--- src/rtl/lzc_iter_if.sv ---
// Handshake bundle for lzc_iter: operand channel (in_*) and result channel (out_*).
// Both channels use valid/ready: a transfer happens on a rising clock edge where
// valid and ready are both 1; the producer holds valid and payload stable until
// that edge, and ready never depends combinationally on valid.
interface lzc_iter_if #(
    parameter int WIDTH = 32,
    parameter int CW    = $clog2(WIDTH + 1)
);
    logic             in_valid;
    logic             in_ready;
    logic [WIDTH-1:0] in_data;
    logic             in_mode;
    logic             out_valid;
    logic             out_ready;
    logic [CW-1:0]    out_count;
    logic             out_zero;

    // Producer of operands / consumer of results.
    modport master (
        output in_valid, in_data, in_mode, out_ready,
        input  in_ready, out_valid, out_count, out_zero
    );

    // The counting block.
    modport slave (
        input  in_valid, in_data, in_mode, out_ready,
        output in_ready, out_valid, out_count, out_zero
    );
endinterface

--- src/rtl/lzc_iter.sv ---
// Iterative leading-zero / leading-one counter. Scans the operand CHUNK bits per
// cycle from the MSB; leading-one mode inverts the operand at capture so both
// modes share the same zero scan. One operand in flight at a time.
module lzc_iter #(
    parameter int WIDTH = 32,
    parameter int CHUNK = 8,
    localparam int CW   = $clog2(WIDTH + 1)
) (
    input  logic        clk,
    input  logic        rst,
    lzc_iter_if.slave   bus,
    output logic [1:0]  fsm_state
);
    localparam int NCHUNK = WIDTH / CHUNK;
    localparam int IW     = (NCHUNK > 1) ? $clog2(NCHUNK) : 1;

    typedef enum logic [1:0] {
        IDLE = 2'd0,
        SCAN = 2'd1,
        DONE = 2'd2
    } state_t;

    state_t           state;
    logic [WIDTH-1:0] work;
    logic [IW-1:0]    idx;
    logic [CW-1:0]    count;
    logic             out_valid_q;
    logic [CW-1:0]    out_count_q;
    logic             out_zero_q;

    logic [CHUNK-1:0] top_chunk;
    logic [CW-1:0]    chunk_lz;
    logic             found;

    assign top_chunk     = work[WIDTH-1 -: CHUNK];
    assign bus.in_ready  = (state == IDLE);
    assign bus.out_valid = out_valid_q;
    assign bus.out_count = out_count_q;
    assign bus.out_zero  = out_zero_q;
    assign fsm_state     = state;

    // Leading zeros inside the top chunk; only used when the chunk is non-zero.
    always_comb begin
        chunk_lz = CW'(CHUNK);
        found    = 1'b0;
        for (int i = CHUNK - 1; i >= 0; i--) begin
            if (!found && top_chunk[i]) begin
                chunk_lz = CW'(CHUNK - 1 - i);
                found    = 1'b1;
            end
        end
    end

    // Control FSM plus datapath: capture, chunk-by-chunk scan, result hold.
    always_ff @(posedge clk) begin
        if (rst) begin
            state       <= IDLE;
            work        <= '0;
            idx         <= '0;
            count       <= '0;
            out_valid_q <= 1'b0;
            out_count_q <= '0;
            out_zero_q  <= 1'b0;
        end else begin
            case (state)
                IDLE: begin
                    if (bus.in_valid) begin
                        work  <= bus.in_mode ? ~bus.in_data : bus.in_data;
                        count <= '0;
                        idx   <= '0;
                        state <= SCAN;
                    end
                end
                SCAN: begin
                    if (top_chunk != '0) begin
                        // A non-zero chunk means the total stays below WIDTH.
                        out_count_q <= count + chunk_lz;
                        out_zero_q  <= 1'b0;
                        out_valid_q <= 1'b1;
                        state       <= DONE;
                    end else if (idx == IW'(NCHUNK - 1)) begin
                        out_count_q <= CW'(WIDTH);
                        out_zero_q  <= 1'b1;
                        out_valid_q <= 1'b1;
                        state       <= DONE;
                    end else begin
                        count <= count + CW'(CHUNK);
                        work  <= work << CHUNK;
                        idx   <= idx + 1'b1;
                    end
                end
                DONE: begin
                    if (bus.out_ready) begin
                        out_valid_q <= 1'b0;
                        state       <= IDLE;
                    end
                end
                default: state <= IDLE;
            endcase
        end
    end
endmodule

--- src/flat_wrapper.sv ---
// flat-port wrapper written by rule: the top's interface ports become plain ports
module lzc_iter_flat 
#(
    parameter int WIDTH = 32,
    parameter int CHUNK = 8,
    localparam int CW   = $clog2(WIDTH + 1)
)
  (clk, rst, fsm_state, bus_in_valid, bus_in_data, bus_in_mode, bus_out_ready, bus_in_ready, bus_out_valid, bus_out_count, bus_out_zero);
  lzc_iter_if #(.WIDTH(WIDTH)) bus_i ();
  input  logic clk;
  input  logic rst;
  output logic [1:0] fsm_state;
  input wire logic [$bits(bus_i.in_valid)-1:0] bus_in_valid;
  input wire logic [$bits(bus_i.in_data)-1:0] bus_in_data;
  input wire logic [$bits(bus_i.in_mode)-1:0] bus_in_mode;
  input wire logic [$bits(bus_i.out_ready)-1:0] bus_out_ready;
  output wire logic [$bits(bus_i.in_ready)-1:0] bus_in_ready;
  output wire logic [$bits(bus_i.out_valid)-1:0] bus_out_valid;
  output wire logic [$bits(bus_i.out_count)-1:0] bus_out_count;
  output wire logic [$bits(bus_i.out_zero)-1:0] bus_out_zero;
  assign bus_i.in_valid = bus_in_valid;
  assign bus_i.in_data = bus_in_data;
  assign bus_i.in_mode = bus_in_mode;
  assign bus_i.out_ready = bus_out_ready;
  assign bus_in_ready = bus_i.in_ready;
  assign bus_out_valid = bus_i.out_valid;
  assign bus_out_count = bus_i.out_count;
  assign bus_out_zero = bus_i.out_zero;
  lzc_iter #(.WIDTH(WIDTH), .CHUNK(CHUNK)) u_core (.clk(clk), .rst(rst), .bus(bus_i), .fsm_state(fsm_state));
endmodule
--- config.mk ---
export PLATFORM = ihp-sg13g2
export DESIGN_NAME = lzc_iter_flat
export DESIGN_NICKNAME = d
export VERILOG_FILES = /design/src/rtl/lzc_iter_if.sv /design/src/rtl/lzc_iter.sv /design/src/flat_wrapper.sv
export SDC_FILE = /design/constraint.sdc
export NUM_CORES = 1
export LEC_CHECK = 0
export BUFFER_PORTS_ARGS = -buffer_cell sg13g2_buf_4
export CORE_UTILIZATION = 35
export DETAILED_ROUTE_END_ITERATION = 10
export SETUP_SLACK_MARGIN = 0.5
export SLEW_MARGIN = 40
export SYNTH_ARGS = -nofsm -noshare
export SYNTH_HDL_FRONTEND = slang
export SYNTH_SLANG_ARGS = --single-unit
--- constraint.sdc ---
create_clock -name clk -period 1.6 [get_ports clk]
set_input_delay 0.48 -clock clk [delete_from_list [all_inputs] [get_ports clk]]
set_output_delay 0.48 -clock clk [all_outputs]
set_load 0.01 [all_outputs]
==> impl_results.md, run 1 <==
- Min-Delay Path Class: flip-flop to flip-flop
- Global-route wire length before repair: about 17000 um
- Category of cells accounting for the largest share of critical-path delay: simple AND/OR/NAND/NOR gates
- Final Hold Viols: 0
- Mean area per synthesized cell: 16.8 um2
- Largest clock skew in the final design: 0.00817 ns
- Worst-Margin Slew: 0.200 ns
- Number of non-filler instances in the completed layout: 452
- TAP cells: 0
- Post-route antenna net violation count: 0
- Antenna diodes: 0
- Maximum ir drop on the vdd rail: 5.89 mV
- Clk buf depth: 2
- Number of max-fanout violations in the final report: 0
- Drt pass-1 iters: 4
- Total power divided by cell area: 455 nW/um2
- Area grow syn2layout: 36.6%
- Width of the die: 156 um
- Count of maximum capacitance violations: 0
- Reported leakage power: 488 nW
- Vertical die dimension: 156 um
- Slowest CP cell: or4_1
- Clock buffer count from CTS: 9
- Detailed-route wire length: between 10000 and 15000 um
- Chain of cells forming the critical path: or4_1 > nor4_2 > buf_8 > buf_8 > o21ai_1 > a21oi_1
- Post-DP HPWL: ~7800 um
- Area of the core: about 14000 um2
- Post-layout minimum cycle time: between 1 and 1.5 ns
- Overall die area: 24300 um2
- Congestion Overflow GR: 0
- RSZ-0062 raised after global routing: true
- Overall power: 0.00319 W
- Vias per Instance: 5.53
- Cells after Synth: 305
- Cell repeated most along the worst path: buf_8
- Worst setup slack for register-to-register paths: between 0.4 and 0.5 ns
- Gpl congestion: a little under 0.5
- DR iter-0 viols: 107
- Compound-cell area share of the yosys netlist: about 15%
- H-tree depth: 3
- Yosys warnings: 1
- Clock insertion delay at the later pin of the skew report: ~0.24 ns
- DR DRC count: 0
- Ys flop type: dfrbpq_1
- CTS sink cnt: 47
- Maximum number of pins on one net before global-route repair: 9
- Basic-gate share of the synthesized area counting and, or, nand and nor cells: 15.1%
- Total track usage: 6.05%
- Number of global-route vias before repair: 2676
- Dominant combinational cell family by area after synthesis: compound AO/OA/AOI/OAI gates
- Via count of the routed design: 2501
- Net total in the final layout: 490
- Final TNS setup: 0 ns
- Slew Viols, Final: 0
- Netlist cell types: 30
- Root buf cell: buf_4
- Share of final-layout standard cells stronger than drive strength 1: 26.3%
- Yosys reg bits: 47
- Slew headroom: between 90% and 100%
- Initial core utilization: 36.3%
- Post-synthesis instance area: 5130 um2
- TritonCTS clock tree: done
- Status: completed
- Critical path fanouts, max: 6
- Number of buffers and inverters on the critical path: 2
- Path type of the worst setup path: flip-flop to flip-flop
- Number of port buffers: 47
- Nature of the critical path endpoint: flip-flop
- Sequential-to-total area share from yosys stat: 44.9%
- Number of standard-cell rows in the floorplan: 31
- Kind of start point of the critical path: flip-flop
- Number of antenna violations at the first check in global routing: 0
- Achievable Freq: 838 MHz
- WP data arrival: 1.30 ns
- WL per Instance: ~23 um
- Fraction of synthesized area in multiplexers: under 10%
- # placed instances: 412
- Largest stage delay on the critical path: 0.26 ns
- Req. time, crit path: 1.70 ns
- Post-route clock period utilization: around three quarters
- I/O pins: 48
- Share of the synthesized netlist area taken by xor and xnor gates: 9.06%
- Clock Pin Slew Worst Setup and Hold Paths: around 0.050 ns
- Finish-stage setup viols: 0
final cells by class:
cell class / instances / area (um2)
Multi-Input combinational cell: 224 / 2560
Clock buffer: 9 / 131
Inverter: 6 / 34.5
Timing Repair Buffer: 118 / 1610
Tie cell: 47 / 341
Fill cell: 840 / 7120
Sequential cell: 47 / 2320
Clock inverter: 1 / 5.44
synthesized netlist by cell type, types with 2 or more instances:
master / instances / area [um2]
dfrbpq_1: 47 / 2300
nand2b_1: 6 / 54.4
a21oi_1: 45 / 408
a22oi_1: 2 / 21.7
mux2_1: 25 / 454
buf_2: 8 / 72.6
buf_1: 13 / 94.3
nand2_1: 7 / 50.8
nand4_1: 2 / 21.8
a221oi_1: 3 / 43.5
o21ai_1: 33 / 299
xor2_1: 32 / 464
buf_4: 3 / 43.5
or2_1: 2 / 18.1
inv_1: 6 / 32.7
nor4_1: 2 / 21.8
nor2b_1: 3 / 27.2
nor2_1: 8 / 58.1
or4_1: 2 / 29.0
buf_8: 2 / 47.2
nand3_1: 43 / 390
nor3_1: 3 / 27.2
path summary, 6_finish.rpt:
| check | startpoint | end | cells past startpoint |
|---|---|---|---|
| max | u_core.work[25] | u_core.work[19] | 6 |
| min reg2reg | u_core.bus.out_zero | u_core.bus.out_zero | 2 |
| max reg2reg | u_core.work[25] | u_core.work[19] | 6 |
| min | u_core.bus.out_zero | u_core.bus.out_zero | 2 |
tightest hold or removal path: cells and delay by family (launching register included):
family          cells  cell delay, ns
compound gates      1            0.05
flops               1            0.19
simple gates        1            0.03
cells in the final DEF (no fill, tap or decap), types with 7 or more instances in the layout:
cell | Yosys | layout
nor2_1 | 8 | 7
buf_4 | 3 | 59
a21oi_1 | 45 | 38
buf_2 | 8 | 12
buf_1 | 13 | 36
o21ai_1 | 33 | 33
dfrbpq_2 | 0 | 10
xor2_1 | 32 | 32
tiehi | 1 | 47
buf_8 | 2 | 18
a21oi_2 | 1 | 8
mux2_1 | 25 | 25
nand3_1 | 43 | 43
dfrbpq_1 | 47 | 37
where the power goes:
group | switching, W | total (W) | internal [W]
Sequential | 0.0000606 | 0.00182 | 0.00176
Clock | 0.000257 | 0.000466 | 0.000209
Combinational | 0.000404 | 0.000903 | 0.000499
Total | 0.000722 | 0.00319 | 0.00247
flip-flops by register name (all words and copies together) (netlist names):
register and count:
u_core.count 3, u_core.idx 2, u_core.work 32, u_core.bus.out_count 6, u_core.bus.out_valid 1, u_core.bus.out_zero 1
u_core.fsm_state 2
timing repair:
| item | in CTS | in global routing |
|---|---|---|
| pin swaps | 34 | 30 |
| hold buffers | 0 | 0 |
| setup endpoints to repair | 44 | 49 |
| setup buffers | 26 | 4 |
| resized for setup | 51 | 30 |
through the flow:
stage	utilization (%)	hold WS, ns	setup WS, ns	cell area, um2
floorplan	-	0.277	0.505	5520
global placement	43.6	0.285	0.229	6150
detailed placement	43.6	0.291	0.191	6150
CTS	47.8	0.303	0.434	6750
global route	49.6	0.322	0.355	7000
finish	49.6	0.296	0.407	7000
metal layers:
| layer | global-route usage [%] | up-vias | wire length (um) |
|---|---|---|---|
| Metal1 | - | 1365 | - |
| Metal2 | 16.2 | 1103 | 6090 |
| Metal3 | 8.86 | 33 | 4210 |
| Metal4 | 0 | 0 | 157 |
| Metal5 | 0 | - | 0 |
cells by family (layout without fill, tap and decap cells):
kind of cell | after synthesis | count (layout)
and+or+nand+nor | 83 | 83
AOI/OAI and AO/OA | 84 | 84
buffers and inverters | 33 | 134
other | 1 | 47
DFF | 47 | 47
muxes | 25 | 25
xor gates and xnor gates | 32 | 32
Power figures use the tool's default switching activity.
==> run 2, diff against run 1 <==
--- a/config.mk
+++ b/config.mk
@@ -5,6 +5,7 @@
 export SDC_FILE = /design/constraint.sdc
 export NUM_CORES = 1
 export LEC_CHECK = 0
+export ABC_AREA = 1
 export BUFFER_PORTS_ARGS = -buffer_cell sg13g2_buf_4
 export CORE_UTILIZATION = 35
 export DETAILED_ROUTE_END_ITERATION = 10
==> constraint.sdc (replaced) <==
create_clock -name clk -period 1.05 [get_ports clk]
set_input_delay 0.315 -clock clk [delete_from_list [all_inputs] [get_ports clk]]
set_output_delay 0.315 -clock clk [all_outputs]
set_load 0.01 [all_outputs]
==> run 2 against run 1 <==
Combinational power increased by 46%. The run now ends with setup timing unresolved. Setup slack worse by 0.43 ns. Via count grew 14%. Final cell count grew 25%. Cell area up 11%. Area after synthesis rose by 0.42%. Sequential power increased by 51%. Register-to-register slack got worse by 0.43 ns. Worst hold slack got worse by 0.052 ns. Global-route usage increased by 0.060 points. Maximum frequency is 11% higher.
==> impl_results.md, run 2 <==
- Global-route wire length before repair: 17400 um (+3.1%)
- Number of buffers and inverters on the critical path: 5 (+3)
- Vias per Instance: 5.05 (-8.6%)
- TAP cells: 0 (unchanged)
- Routing usage on Metal3: 9.14% (+0.28 points)
- Cells after Synth: 392 (+29%)
- Clock insertion delay at the later pin of the skew report: 0.23 ns (about the same)
- Grt Metal4 use: 0% (unchanged)
- Reported leakage power: 457 nW (-6.4%)
- I/O pins: 48 (unchanged)
- Share of final-layout standard cells stronger than drive strength 1: 35.0% (+8.7 points)
- Clock Pin Slew Worst Setup and Hold Paths: 0.05 ns (about the same)
- Area of the core: 14200 um2 (+0.40%)
- Worst slack after detailed placement: -0.165 ns (-0.356 ns)
- Violated checks: setup timing
- Ys flop type: dfrbpq_1
- Most common library cell in the layout ignoring fill and taps: nand2_1
- Worst setup slack for register-to-register paths: -0.02 ns (-0.43 ns)
- Reg-to-reg critical path startpoint: u_core.fsm_state[0]
- Total track usage: 6.11% (+0.060 points)
- Sequential-to-total area share from yosys stat: 44.7% (-0.19 points)
- Critical path fanouts, max: 6 (unchanged)
- Gpl congestion: 0.506 (+3.0%)
- Total power divided by cell area: 626 nW/um2 (+38%)
- Fin worst setup slack: -0.0222 ns (-0.429 ns)
- Status: finished, violations left
- Post-layout minimum cycle time: 1.07 ns (-0.121 ns)
- Clock buffer count from CTS: 9 (unchanged)
- Min-Delay Path Class: input pin to flip-flop
- Number of non-filler instances in the completed layout: 565 (+25%)
- Post-synthesis instance area: 5150 um2 (+0.42%)
- H-tree depth: 3 (unchanged)
- Netlist cell types: 21 (-30%)
- Number of antenna violations at the first check in global routing: 0 (unchanged)
- Width of the die: 156 um (+0.16%)
- Commonest cells post-synth: 107 x nand2_1, 53 x nor2_1, 47 x dfrbpq_1
- Number of cells on the worst reg-to-reg path: 12 (+6)
- Chain of cells forming the critical path: inv_4 > nor2_2 > inv_2 > nor2b_2 > nand2_2 > nand2_2 > buf_8 > buf_16 > buf_16 > nand2_2 > nand2_2 > nor2_2
- Clk buf depth: 2 (unchanged)
- Req. time, crit path: 1.17 ns (-0.53 ns)
- WHS Endpoint: u_core.count[4]
- Mean area per synthesized cell: 13.1 um2 (-22%)
- DR iter-0 viols: 141 (+32%)
- RSZ-0062 raised after global routing: true
- Portion of synthesized cell area occupied by the leading cell type: 44.7% (-0.19 points)
- Worst hold path cell count: 2 (unchanged)
- Number of standard-cell rows in the floorplan: 31 (unchanged)
- Critical hold path startpoint: rst
- R2R Path End: u_core.work[20]
- TritonCTS clock tree: done
- Largest clock skew in the final design: 0.00514 ns (-0.00303 ns)
- Final Hold Viols: 0 (unchanged)
- CTS sink cnt: 47 (unchanged)
- Antenna diodes: 0 (unchanged)
- # placed instances: 519 (+26%)
- Finish-stage setup viols: 7 (+7)
- Maximum number of pins on one net before global-route repair: 9 (unchanged)
- Most frequently used cell type in the post-synthesis netlist: nand2_1
- DR DRC count: 0 (unchanged)
- Post-route clock period utilization: 102% (+28 points)
- Maximum ir drop on the vdd rail: 19.5 mV (+230%)
- Cell repeated most along the worst path: nand2_2
- Kind of start point of the critical path: flip-flop
- Congestion Overflow GR: 0 (unchanged)
- Slew Viols, Final: 0 (unchanged)
- Number of max-fanout violations in the final report: 0 (unchanged)
- Nature of the critical path endpoint: flip-flop
- Commonest non-fill, non-tap cells in the layout: 57 x nand2_1, 56 x buf_4, 54 x buf_1
- Hold Buf Count CTS: 0 (unchanged)
- Overall die area: 24400 um2 (+0.33%)
- Root buf cell: buf_4
- Count of maximum capacitance violations: 0 (unchanged)
- Final hold slack: 0.244 ns (-0.0517 ns)
- GR Util Metal2: 16.1% (-0.11 points)
- WL per Instance: 19.4 um (-16%)
- Number of global-route vias before repair: 2902 (+8.4%)
- Vertical die dimension: 156 um (+0.16%)
- Max reg flops: 32 (unchanged)
- Post-synth top area cell: dfrbpq_1
- Net total in the final layout: 597 (+22%)
- WP data arrival: 1.19 ns (-0.11 ns)
- Worst-Margin Slew: 0.176 ns (-0.0235 ns)
- Post-route antenna net violation count: 0 (unchanged)
- Area grow syn2layout: 50.7%
- Number of port buffers: 47 (unchanged)
- Category of cells accounting for the largest share of critical-path delay: simple AND/OR/NAND/NOR gates
- Initial core utilization: 36.3% (about the same)
- Routing layer with the top usage in global route: Metal2
- Path type of the worst setup path: flip-flop to flip-flop
- Post-DP HPWL: 8200 um (+5.6%)
- Via count of the routed design: 2856 (+14%)
- Slew headroom: 93.0% (+0.94 points)
- Achievable Freq: 933 MHz (+11%)
- Slowest CP cell: dfrbpq_2
- Detailed-route wire length: 11000 um (+5.0%)
- Yosys reg bits: 47 (unchanged)
- Yosys warnings: 1 (unchanged)
- Area contributors post-synth: dfrbpq_1 45%, nand2_1 15%, nor2_1 7.5%, a21oi_1 7.4%, nand2b_1 4.8%
- Drt pass-1 iters: 4 (unchanged)
- Largest stage delay on the critical path: 0.21 ns (-0.05 ns)
- Biggest register: u_core.work
-- run 2: final cells by class --
type                            count  area (um2)
Clock buffer                       15         174
Clock inverter                      1        5.44
Fill cell                         809        6420
Inverter                           12        74.4
Multi-Input combinational cell    307        2860
Sequential cell                    47        2330
Tie cell                           47         341
Timing Repair Buffer              136        1980
-- run 2: power by group --
part	internal, W	switching [W]	total [W]
Combinational	0.000711	0.000608	0.00132
Clock	0.000382	0.000414	0.000797
Sequential	0.00267	0.0000723	0.00274
Total	0.00376	0.00109	0.00486
-- run 2: through the flow --
stage                     power, W  area [um2]  utilization (%)  setup TNS (ns)
after global routing       0.00508        7750             54.7           -2.08
after detailed placement   0.00373        6650             46.9          -0.925
final                      0.00486        7750             54.7         -0.0510
after global placement     0.00371        6640             46.9         -0.0220
after CTS                  0.00475        7410             52.3               0
after floorplan            0.00336        5640                -               0
-- run 2: worst max-delay path by stage --
stage / start / endpoint / slack (ns) / cells after the start
after global routing: u_core.fsm_state[0] / u_core.work[20] / -0.10 / 12
after CTS: u_core.fsm_state[0] / u_core.work[22] / 0.01 / 11
after global placement: bus_in_mode / u_core.work[25] / -0.01 / 9
after detailed placement: u_core.fsm_state[0] / u_core.work[29] / -0.16 / 12
after floorplan: u_core.fsm_state[0] / u_core.work[30] / 0.07 / 10
final: u_core.fsm_state[0] / u_core.work[20] / -0.02 / 12
-- run 2: what timing repair did --
| item | in CTS | in global routing |
|---|---|---|
| pin swaps | 16 | 27 |
| gates resized for setup | 69 | 54 |
| cloned | 0 | 0 |
| setup buffers | 21 | 9 |
| endpoints found under the setup margin | 58 | 58 |
-- run 2: per-layer routing --
metal / part of all wire, % / up-vias / wire length [um]
Metal3: 41 / 50 / 4460
Metal2: 57 / 1205 / 6300
Metal5: 0 / - / 0
Metal1: - / 1601 / -
Metal4: 1.9 / 0 / 212
-- run 2: kinds of logic (layout without fill, tap and decap cells) --
group | after synthesis | count (layout) | share of synthesized area [%]
AO/OA/AOI/OAI | 71 | 71 | 12.9
buffers and inverters | 37 | 164 | 5.68
flip-flops | 47 | 47 | 44.7
other | 1 | 47 | 0.141
AND/OR/NAND/NOR | 236 | 236 | 36.6
==> run 3, diff against run 2 <==
--- a/config.mk
+++ b/config.mk
@@ -5,7 +5,6 @@
 export SDC_FILE = /design/constraint.sdc
 export NUM_CORES = 1
 export LEC_CHECK = 0
-export ABC_AREA = 1
 export BUFFER_PORTS_ARGS = -buffer_cell sg13g2_buf_4
 export CORE_UTILIZATION = 35
 export DETAILED_ROUTE_END_ITERATION = 10
==> run 3 against run 2 <==
Sequential share of layout area grew 1.8 points. First-iteration DRC count is 9.9% lower. Sequential power about the same. Worst hold slack lost 0.012 ns. Setup slack worse by 0.092 ns. Core utilization shrank 2.8 points. Cell area decreased by 5.5%. Sequential cell count unchanged. Final cell count decreased by 15%. The flow still finishes with violations (setup timing). Routed wire length is 3.7% lower. Non-clock buffer count rose by 3. Critical endpoint is now u_core.work[31]. Via count fell by 9.0%. Largest cell class unchanged.
==> impl_results.md, run 3 (same netlist as run 1, synthesis figures left out) <==
- Kind of start point of the critical path: flip-flop
- Proportion of power drawn by flip-flops and latches: 55.4% (-1.0 points)
- DR DRC count: 0 (unchanged)
- Largest stage delay on the critical path: 0.19 ns (-0.02 ns)
- Total track usage: 6.11% (about the same)
- Number of inserted filler cells in the final layout: 793 (-2.0%)
- Most common library cell in the layout ignoring fill and taps: buf_1
- Post-route clock period utilization: 111% (+8.8 points)
- Relative contribution of combinational cells to total power: 28.8% (+1.7 points)
- Achievable Freq: 859 MHz (-7.9%)
- CTS sink cnt: 47 (unchanged)
- H-tree depth: 3 (unchanged)
- Clk buf depth: 2 (unchanged)
- Root buf cell: buf_4
- Post-layout minimum cycle time: 1.16 ns (+0.0919 ns)
- Critical path fanouts, max: 8 (+2)
- RSZ-0062 raised after global routing: true
- Number of max-fanout violations in the final report: 0 (unchanged)
- Clock insertion delay at the later pin of the skew report: 0.23 ns (about the same)
- Net total in the final layout: 511 (-14%)
- Final Hold Viols: 0 (unchanged)
- Violated checks: setup timing
- Gpl congestion: 0.505 (-0.14%)
- Global-route wire length before repair: 17000 um (-2.2%)
- Maximum number of pins on one net before global-route repair: 9 (unchanged)
- Vertical die dimension: 156 um (-0.16%)
- Number of global-route vias before repair: 2719 (-6.3%)
- Path type of the worst setup path: flip-flop to flip-flop
- Number of standard-cell rows in the floorplan: 31 (unchanged)
- Biggest register: u_core.work
- Status: finished, violations left
- Worst-Margin Slew: 0.157 ns (-0.0193 ns)
- Total area of multi-input combinational cells: 2550 um2 (-11%)
- Slowest CP cell: dfrbpq_2
- Req. time, crit path: 1.16 ns (about the same)
- Nature of the critical path endpoint: flip-flop
- Number of non-filler instances in the completed layout: 478 (-15%)
- DR iter-0 viols: 127 (-9.9%)
- Fin worst setup slack: -0.114 ns (-0.0919 ns)
- Width of the die: 156 um (-0.16%)
- Post-route antenna net violation count: 0 (unchanged)
- WL Metal3: 4580 um (+2.6%)
- Total power divided by cell area: 681 nW/um2 (+8.7%)
- Post-route design area: 7330 um2 (-5.5%)
- Max reg flops: 32 (unchanged)
- Congestion Overflow GR: 0 (unchanged)
- TAP cells: 0 (unchanged)
- Internal power: 0.00386 W (+2.7%)
- Via count of the routed design: 2599 (-9.0%)
- Flip-flop and latch area: 2330 um2 (+0.31%)
- Net Sw Frac: 22.5% (+0.023 points)
- Vias per Instance: 5.44 (+7.6%)
- Maximum ir drop on the vdd rail: 7.35 mV (-62%)
- Drt pass-1 iters: 4 (unchanged)
- Initial core utilization: 36.3% (about the same)
- Detailed-route wire length: 10600 um (-3.7%)
- Reported leakage power: 480 nW (+5.2%)
- Chain of cells forming the critical path: buf_1 > buf_8 > nor4_2 > nand4_1 > buf_4 > buf_8 > nand3_1 > a21oi_1
- Clock Pin Slew Worst Setup and Hold Paths: 0.05 ns (about the same)
- Finish-stage setup viols: 45 (+38)
- Post-DP HPWL: 8010 um (-2.4%)
- Largest clock skew in the final design: 0.00645 ns (+0.00131 ns)
- Metal2 layer wirelength in the final routing: 5730 um (-9.1%)
- Min-Delay Path Class: input pin to flip-flop
- Clock buffer count from CTS: 9 (unchanged)
- Instance area after placement: 6600 um2 (-0.76%)
- Utilization after layout: 51.9% (-2.8 points)
- Slew Viols, Final: 0 (unchanged)
- Worst slack after detailed placement: -0.129 ns (+0.0361 ns)
- Antenna diodes: 0 (unchanged)
- WP data arrival: 1.27 ns (+0.08 ns)
- Area of the core: 14100 um2 (-0.40%)
- Switching component of the power: 0.00112 W (+2.8%)
- Share of final-layout standard cells stronger than drive strength 1: 27.8% (-7.2 points)
- Clock share of power: 15.8% (-0.6 points)
- Slew headroom: 93.7% (+0.77 points)
- Commonest non-fill, non-tap cells in the layout: 54 x buf_1, 50 x buf_4, 47 x tiehi
- Number of antenna violations at the first check in global routing: 0 (unchanged)
- Detailed-routed wire length on Metal4: 260 um (+23%)
- Cell repeated most along the worst path: buf_8
- # placed instances: 437 (-16%)
- TritonCTS clock tree: done
- Number of port buffers: 47 (unchanged)
- Area grow syn2layout: 43.0%
- Count of maximum capacitance violations: 0 (unchanged)
- I/O pins: 48 (unchanged)
- Overall die area: 24300 um2 (-0.33%)
- WL per Instance: 22.1 um (+14%)
-- run 3: cell count changes in the layout (fill, tap and decap cells not counted), moves of 14 or more --
| cell | delta |
|---|---|
| mux2_1 | +25 |
| xor2_1 | +32 |
| nand2b_1 | -22 |
| nor2_1 | -24 |
| o21ai_1 | +14 |
| nand2_2 | -51 |
| nor2_2 | -23 |
| nand2_1 | -51 |
| nand3_1 | +24 |
-- run 3: timing repair --
item / 4_1_cts / 5_1_grt
gates cloned: 0 / 0
pin swaps: 20 / 27
gates resized for setup: 43 / 15
setup buffers: 17 / 9
endpoints found under the setup margin: 58 / 58
hold endpoints to repair: 0 / 0
hold buffers: 0 / 0
-- run 3: worst paths after layout --
path / start / end / slack (ns) / cells after the start
worst max-delay path: u_core.work[28] / u_core.work[31] / -0.11 / 8
worst min-delay path: rst / u_core.fsm_state[1] / 0.23 / 2
worst max register to register: u_core.work[28] / u_core.work[31] / -0.11 / 8
worst min register to register: u_core.work[2] / u_core.work[2] / 0.30 / 2
-- run 3: stage by stage --
stage               hold slack, ns  total power, W  setup TNS (ns)
global placement             0.285         0.00396           -1.52
floorplan                    0.277         0.00350        -0.00687
CTS                          0.222         0.00493           -1.66
detailed placement           0.288         0.00397           -2.02
finish                       0.232         0.00499           -3.38
global route                 0.204         0.00523           -7.07
-- run 3: layout make-up --
class	instances	area share [%]
tie cells	47	4.65
multi-input cells	224	34.8
clock inverters	1	0.0743
inverters	6	0.470
repair buffers	139	25.9
clock buffers	14	2.28
flip-flops and latches	47	31.8
-- run 3: metal layers --
metal,vias to the layer above,share of wire [%],track usage [%]
Metal5,-,0,0
Metal4,0,2.5,0
Metal3,44,43,9.72
Metal2,1139,54,15.3
Metal1,1416,-,-
-- run 3: power groups by stage --
stage	sequential (W)	clock (W)	combinational, W
floorplan	0.00277	0	0.000730
global placement	0.00278	0	0.00118
detailed placement	0.00278	0	0.00119
CTS	0.00276	0.000821	0.00135
global route	0.00278	0.000881	0.00157
finish	0.00276	0.000787	0.00144
-- run 3: worst max-delay path, delay by kind of cell (launching register included) --
family          cells  cell delay (ns)
compound gates      1             0.08
flops               1             0.19
buf+inv             4             0.41
simple gates        3             0.36
